<file path="config.mk">
export PLATFORM = ihp-sg13g2
export DESIGN_NAME = msg_player
export DESIGN_NICKNAME = d
export VERILOG_FILES = /design/src/rtl/msg_player.sv
export SDC_FILE = /design/constraint.sdc
export NUM_CORES = 1
export LEC_CHECK = 0
export BUFFER_PORTS_ARGS = -buffer_cell sg13g2_buf_1
export CORE_ASPECT_RATIO = 1.25
export CORE_MARGIN = 20
export CORE_UTILIZATION = 45
export CTS_CLUSTER_DIAMETER = 80
export DETAILED_ROUTE_END_ITERATION = 8
export GPL_TIMING_DRIVEN = 0
export HOLD_SLACK_MARGIN = 0.02
export PLACE_DENSITY_LB_ADDON = 0.15
export REMOVE_ABC_BUFFERS = 1
export SLEW_MARGIN = 10
export SYNTH_ARGS = -nofsm -noshare
export SYNTH_HDL_FRONTEND = slang
export SYNTH_SLANG_ARGS = --single-unit
</file>
<file path="constraint.sdc">
create_clock -name clk -period 1.9 [get_ports clk]
set_clock_uncertainty 0.2 [all_clocks]
set_input_delay 0.19 -clock clk [delete_from_list [all_inputs] [get_ports clk]]
set_output_delay 0.19 -clock clk [all_outputs]
set_load 0.02 [all_outputs]
</file>
<file path="src/rtl/msg_player.sv">
// rtl/msg_player.sv - buffered stimulus message player with valid/ready output
//
// Holds DEPTH messages of MSG_W bits in a runtime-writable buffer and plays the
// first len of them downstream, one message per trigger. A trigger is either a
// rising edge on next_msg (step mode) or an elapsed interval of period cycles
// (run mode). At the end of the list the player wraps (loop_en) or parks in DONE.
//
// Optional feature macro: MSG_PLAYER_DEBOUNCE_EN
//   defined   : next_msg is synchronised (2 flops) and debounced over
//               DEBOUNCE_CYCLES stable cycles before edge detection.
//   undefined : next_msg is taken as a synchronous level.
//
// Ports:
//   clk        in   clock, rising edge
//   rst        in   synchronous active-high reset
//   wr_en      in   load-port write strobe (any state)
//   wr_addr    in   load-port entry index
//   wr_data    in   load-port data
//   len        in   entries to play, 1..DEPTH (larger clamps, 0 ignored); latched on start
//   mode       in   0 = step, 1 = run; latched on start
//   loop_en    in   wrap to entry 0 after the last entry; latched on start
//   period     in   run-mode interval in cycles; latched on start
//   start      in   begin/restart play from IDLE or DONE
//   abort      in   return to IDLE, withdraw msg_valid
//   next_msg   in   step trigger level (button)
//   msg_out    out  presented message, captured at trigger
//   msg_valid  out  msg_out is valid
//   msg_ready  in   downstream accepts msg_out
//   idx        out  buffer index of the entry currently or last presented
//   busy       out  high in ARM or SEND
//   done       out  high in DONE

module msg_player #(
   parameter int MSG_W           = 168,
   parameter int DEPTH           = 8,
   parameter int PERIOD_W        = 16,
   parameter int DEBOUNCE_CYCLES = 16
) (
   input  logic                     clk,
   input  logic                     rst,
   input  logic                     wr_en,
   input  logic [$clog2(DEPTH)-1:0] wr_addr,
   input  logic [MSG_W-1:0]         wr_data,
   input  logic [$clog2(DEPTH):0]   len,
   input  logic                     mode,
   input  logic                     loop_en,
   input  logic [PERIOD_W-1:0]      period,
   input  logic                     start,
   input  logic                     abort,
   input  logic                     next_msg,
   output logic [MSG_W-1:0]         msg_out,
   output logic                     msg_valid,
   input  logic                     msg_ready,
   output logic [$clog2(DEPTH)-1:0] idx,
   output logic                     busy,
   output logic                     done
);

   localparam int AW = $clog2(DEPTH);

   localparam logic [AW:0]         LEN_MAX = (AW+1)'(DEPTH);
   localparam logic [AW:0]         LEN_ONE = (AW+1)'(1);
   localparam logic [AW-1:0]       PTR_ONE = AW'(1);
   localparam logic [PERIOD_W-1:0] CNT_ONE = PERIOD_W'(1);

   // Elaboration-time marker for configurations the player cannot honour.
   if (DEPTH < 2 || DEBOUNCE_CYCLES < 1) begin : g_invalid_parameters
   end

   typedef enum logic [1:0] {
      S_IDLE = 2'd0,
      S_ARM  = 2'd1,
      S_SEND = 2'd2,
      S_DONE = 2'd3
   } state_t;

   // ------------------------------------------------------------------
   // Message buffer (deliberately not reset; contents survive rst)
   // ------------------------------------------------------------------
   logic [MSG_W-1:0] r_buf [DEPTH];

   always_ff @(posedge clk) begin
      if (wr_en) begin
         r_buf[wr_addr] <= wr_data;
      end
   end

   // ------------------------------------------------------------------
   // next_msg conditioning: r_next_lvl is the level seen by the edge
   // detector. Both variants register it once, so a rise sampled at
   // edge k triggers at edge k+1 in the plain build.
   // ------------------------------------------------------------------
   logic r_next_lvl;
   logic r_next_dly;
   logic w_rise;

`ifdef MSG_PLAYER_DEBOUNCE_EN
   localparam int DB_W = $clog2(DEBOUNCE_CYCLES + 1);
   localparam logic [DB_W-1:0] DB_LIMIT = DB_W'(DEBOUNCE_CYCLES);
   localparam logic [DB_W-1:0] DB_ONE   = DB_W'(1);

   logic            r_sync1;
   logic            r_sync2;
   logic [DB_W-1:0] r_db_cnt;

   // The counter runs while the synchronised input disagrees with the
   // conditioned level and restarts on any bounce back; the level only
   // follows once the disagreement has lasted the full count.
   always_ff @(posedge clk) begin
      if (rst) begin
         r_sync1    <= 1'b0;
         r_sync2    <= 1'b0;
         r_db_cnt   <= '0;
         r_next_lvl <= 1'b0;
      end else begin
         r_sync1 <= next_msg;
         r_sync2 <= r_sync1;
         if (r_sync2 == r_next_lvl) begin
            r_db_cnt <= '0;
         end else if (r_db_cnt == DB_LIMIT) begin
            r_next_lvl <= r_sync2;
            r_db_cnt   <= '0;
         end else begin
            r_db_cnt <= r_db_cnt + DB_ONE;
         end
      end
   end
`else
   always_ff @(posedge clk) begin
      if (rst) begin
         r_next_lvl <= 1'b0;
      end else begin
         r_next_lvl <= next_msg;
      end
   end
`endif

   always_ff @(posedge clk) begin
      if (rst) begin
         r_next_dly <= 1'b0;
      end else begin
         r_next_dly <= r_next_lvl;
      end
   end

   // Only consumed in ARM; rises elsewhere are simply lost.
   assign w_rise = r_next_lvl & ~r_next_dly;

   // ------------------------------------------------------------------
   // Play control
   // ------------------------------------------------------------------
   state_t               r_state;
   logic [AW-1:0]        r_ptr;
   logic [AW:0]          r_last;      // latched len-1 after clamping
   logic                 r_mode;
   logic                 r_loop;
   logic [PERIOD_W-1:0]  r_period;
   logic [PERIOD_W-1:0]  r_cnt;
   logic [MSG_W-1:0]     r_msg_out;
   logic                 r_msg_valid;
   logic [AW-1:0]        r_idx;
   logic                 r_busy;
   logic                 r_done;

   logic [AW:0]          w_len_clamp;
   logic [AW:0]          w_len_m1;
   logic                 w_start_ok;
   logic                 w_trigger;
   logic                 w_last;

   assign w_len_clamp = (len > LEN_MAX) ? LEN_MAX : len;
   assign w_len_m1    = w_len_clamp - LEN_ONE;
   assign w_start_ok  = start && (len != '0);
   assign w_trigger   = r_mode ? (r_cnt == r_period) : w_rise;
   assign w_last      = ({1'b0, r_ptr} == r_last);

   always_ff @(posedge clk) begin
      if (rst) begin
         r_state     <= S_IDLE;
         r_ptr       <= '0;
         r_last      <= '0;
         r_mode      <= 1'b0;
         r_loop      <= 1'b0;
         r_period    <= '0;
         r_cnt       <= '0;
         r_msg_out   <= '0;
         r_msg_valid <= 1'b0;
         r_idx       <= '0;
         r_busy      <= 1'b0;
         r_done      <= 1'b0;
      end else if (abort) begin
         // msg_out and idx keep the last presented entry for observation.
         r_state     <= S_IDLE;
         r_ptr       <= '0;
         r_cnt       <= '0;
         r_msg_valid <= 1'b0;
         r_busy      <= 1'b0;
         r_done      <= 1'b0;
      end else begin
         case (r_state)
            S_IDLE, S_DONE: begin
               if (w_start_ok) begin
                  r_last   <= w_len_m1;
                  r_mode   <= mode;
                  r_loop   <= loop_en;
                  r_period <= period;
                  r_ptr    <= '0;
                  r_cnt    <= '0;
                  r_state  <= S_ARM;
                  r_busy   <= 1'b1;
                  r_done   <= 1'b0;
               end
            end

            S_ARM: begin
               if (w_trigger) begin
                  // Snapshot: later writes to this entry do not disturb msg_out.
                  r_msg_out   <= r_buf[r_ptr];
                  r_idx       <= r_ptr;
                  r_msg_valid <= 1'b1;
                  r_state     <= S_SEND;
               end else begin
                  r_cnt <= r_cnt + CNT_ONE;
               end
            end

            S_SEND: begin
               if (msg_ready) begin
                  r_msg_valid <= 1'b0;
                  r_cnt       <= '0;
                  if (w_last) begin
                     if (r_loop) begin
                        r_ptr   <= '0;
                        r_state <= S_ARM;
                     end else begin
                        r_state <= S_DONE;
                        r_busy  <= 1'b0;
                        r_done  <= 1'b1;
                     end
                  end else begin
                     r_ptr   <= r_ptr + PTR_ONE;
                     r_state <= S_ARM;
                  end
               end
            end

            default: begin
               r_state     <= S_IDLE;
               r_msg_valid <= 1'b0;
               r_busy      <= 1'b0;
               r_done      <= 1'b0;
            end
         endcase
      end
   end

   assign msg_out   = r_msg_out;
   assign msg_valid = r_msg_valid;
   assign idx       = r_idx;
   assign busy      = r_busy;
   assign done      = r_done;

endmodule
</file>
==> results.md <==
* DR vias/cell at approximately 6
* Total power at approximately 92 mW
* Crit. End Element: flip-flop
* Yosys reg bits at around 1600
* Die W at 520 um
* Htree depth at 5
* Hold slack final at around 0.084 ns
* Final setup viols at 9
* Max Slew Vio Count at 0
* First-pass GRT wire length at between 400000 and 500000 um
* Peak Freq at between 500 and 600 MHz
* CP Capture Point: busy
* Starting Density at 0.453
* Min Tclk post-route at roughly 2.0 ns
* Die H at roughly 640 um
* Clock transition at the registers of the reported paths at ~0.030 ns
* Least-Margin Pin Slew at between 0.4 and 0.5 ns
* All-layer global routing usage at 0.109
* Fin crit share at 1.04
* Max-fanout violation count at 1
* Ys Warns at 1
* Residual antenna-violating net count after detailed routing at 0
* FP Rows at about 160
* FF-to-FF setup slack at approximately 0.060 ns
* Most frequent cells in the layout: tiehi (1563), dfrbpq_1 (1543), mux2_1 (1525)
* CTS buffer count at 248
* Die ar. at 333000 sq um
* RSZ-0062 raised after global routing: yes
* # diodes at 0
* Fraction of layout cells with a size suffix above 1 at 0.0877
* CP Max Fanout at 8
* Maximum Capacitance Violations at 0
* Final nets at 7393
* FF-to-FF End: r_ptr[2]
* Total routed wirelength at around 290000 um
* Violated checks: max-fanout violations, negative setup slack
* Worst r2r src: r_ptr[2]
* Placed Area at 143000 sq um
* Slew margin rel. at 0.816
* CTS tree: built
* Buffers on Ports at 373
* Startpoint type of the worst setup path: primary input
* CP Data Required Time at just over 2 ns
* Final Hold Viols at 0
* Fin Setup TNS at -0.244 ns
* CP startpoint: rst
* Clock sink total at between 1500 and 2000
* Critical path data arrival time at between 2 and 2.5 ns
* Worst R2R Path Depth at 9
* Synthesized instance count at between 4000 and 5000
* Drt wl/cell at 39.7 um
* Core area at 287000 sq um
* Top cell type's share of synthesized area at 0.590
* # Taps at 0
* Post-synthesis sequential area ratio at 0.590
* Area grow syn2layout at 23.2%
* GRT overflow at 0
* Status: finished with violations
* Drt pass-1 iters at 5
* Number of global-route vias before repair at 47775
* Fin worst setup slack at -0.0690 ns
* Routed via count at approximately 43000
* Avg Cell Area, Syn at 27.2 sq um
* Clock buffer depth at 4
* Final Cell Area at ~160000 sq um
* Detailed placer's ending HPWL at ~210000 um
* VDD IR max at a little under 9 mV
* Largest net degree at the start of global routing at 17
* Synth area leaders: dfrbpq_1 (59%), mux2_1 (21%), mux4_1 (9.9%)
* Synth Cell Area at between 100000 and 150000 sq um
* Post-synthesis cell type count at 35
* DRC at 0
* Global placer's final weighted congestion at 0.507
* Cell Pwr Density at about 580 nW/um^2
* Primary FF master, synth: dfrbpq_1
* Antenna violations before repair at 0
* Post-synth top area cell: dfrbpq_1
* Clock root cell: buf_16
* Iter 0 DRT Violations at around 1700
* Critical path class: primary input to flip-flop
* Most common cell after layout, fill and taps aside: tiehi
* Worst skew pair latency at approximately 0.45 ns
* Static leakage at between 9000 and 10000 nW
* I/O pin total at about 370
* HP Class: flip-flop to flip-flop
-- logic make-up (layout without fill, tap and decap cells) --
| family | after synthesis | count (layout) | synth area share |
|---|---|---|---|
| muxes | 1861 | 1861 | 0.312 |
| DFF | 1563 | 1563 | 0.590 |
| buffers and inverters | 585 | 1461 | 0.0429 |
| and+or+nand+nor | 510 | 510 | 0.0365 |
| AOI/OAI and AO/OA | 227 | 227 | 0.0162 |
| xor gates and xnor gates | 21 | 21 | 0.00235 |
| other | 1 | 1563 | 0.0000559 |
-- layout make-up --
cell class                      instances  area, sq um
Inverter                                9         49.0
Tie cell                             1563        11300
Clock buffer                          258        11700
Fill cell                           14138       127000
Multi-Input combinational cell       2619        47900
Sequential cell                      1563        76600
Clock inverter                          5         39.9
Timing Repair Buffer                 1189        12100
-- flip-flops by register name (all words and copies together) (netlist names) --
signal / cells
r_buf: 1344
r_cnt: 16
r_mode: 1
r_period: 16
r_state: 2
r_last: 4
r_loop: 1
idx: 3
msg_valid: 1
msg_out: 168
r_ptr: 3
done: 1
r_next_lvl: 1
busy: 1
r_next_dly: 1
-- worst min-delay path by stage --
stage	startpoint	slack, ns	to	cells past startpoint
after floorplan	rst	0.04	idx[0]	1
after global placement	msg_out[140]	0.08	msg_out[140]	2
after detailed placement	r_last[3]	0.08	r_last[3]	2
after CTS	rst	0.02	msg_out[47]	4
after global routing	rst	0.03	msg_out[9]	3
final	msg_out[85]	0.08	msg_out[85]	2
-- critical path: stages --
cell           delay (ns)
buf_4                0.15
buf_4                0.20
buf_4                0.19
buf_2                0.18
buf_4                0.17
buf_2                0.15
or2_1                0.13
buf_2                0.17
nor2_1               0.06
dlygate4sd3_1        0.38
a21o_1               0.11
-- per-stage QoR --
stage / cells / setup WS [ns] / utilization
2_1_floorplan: 5754 / -8.85 / -
3_3_place_gp: 6127 / -14.69 / 0.482
3_5_place_dp: 6718 / -1.56 / 0.497
4_1_cts: 7198 / -0.0662 / 0.554
5_1_grt: 7206 / -0.0266 / 0.557
6_report: 7206 / -0.0690 / 0.557
-- synth_stat cells, types with 9 or more instances --
cell type,instances
and2_1,16
o21ai_1,13
mux2_1,1525
nand3_1,18
inv_1,9
nor3_1,330
nor2_1,32
dfrbpq_1,1563
buf_2,178
buf_8,38
buf_4,33
a21oi_1,205
buf_1,323
nand4_1,10
nor3_2,25
mux4_1,336
nand2_1,53
xnor2_1,13
-- metal layers --
metal	share of wire	wire length, um	GRT usage	up-vias
Metal5	0.00036	103	0.000463	-
Metal4	0.015	4350	0.00217	23
Metal3	0.48	137000	0.189	515
Metal2	0.51	145000	0.249	20241
Metal1	-	-	-	22392
-- repair_timing --
| action | in CTS | in global routing |
|---|---|---|
| pin swaps | 6 | 10 |
| endpoints found under the setup margin | 365 | 330 |
| setup buffers | 3 | 8 |
| hold buffers | 217 | 0 |
| gates resized for setup | 318 | 167 |
| hold endpoints to repair | 1379 | 0 |
-- where the power goes --
part           internal (mW)  switching (mW)  total, mW
clock                   19.8            10.2       29.9
combinational           5.08            2.82       7.91
sequential              52.3            2.10       54.4
total                   77.1            15.1       92.3
No activity file was read; power rests on OpenSTA's default activity.
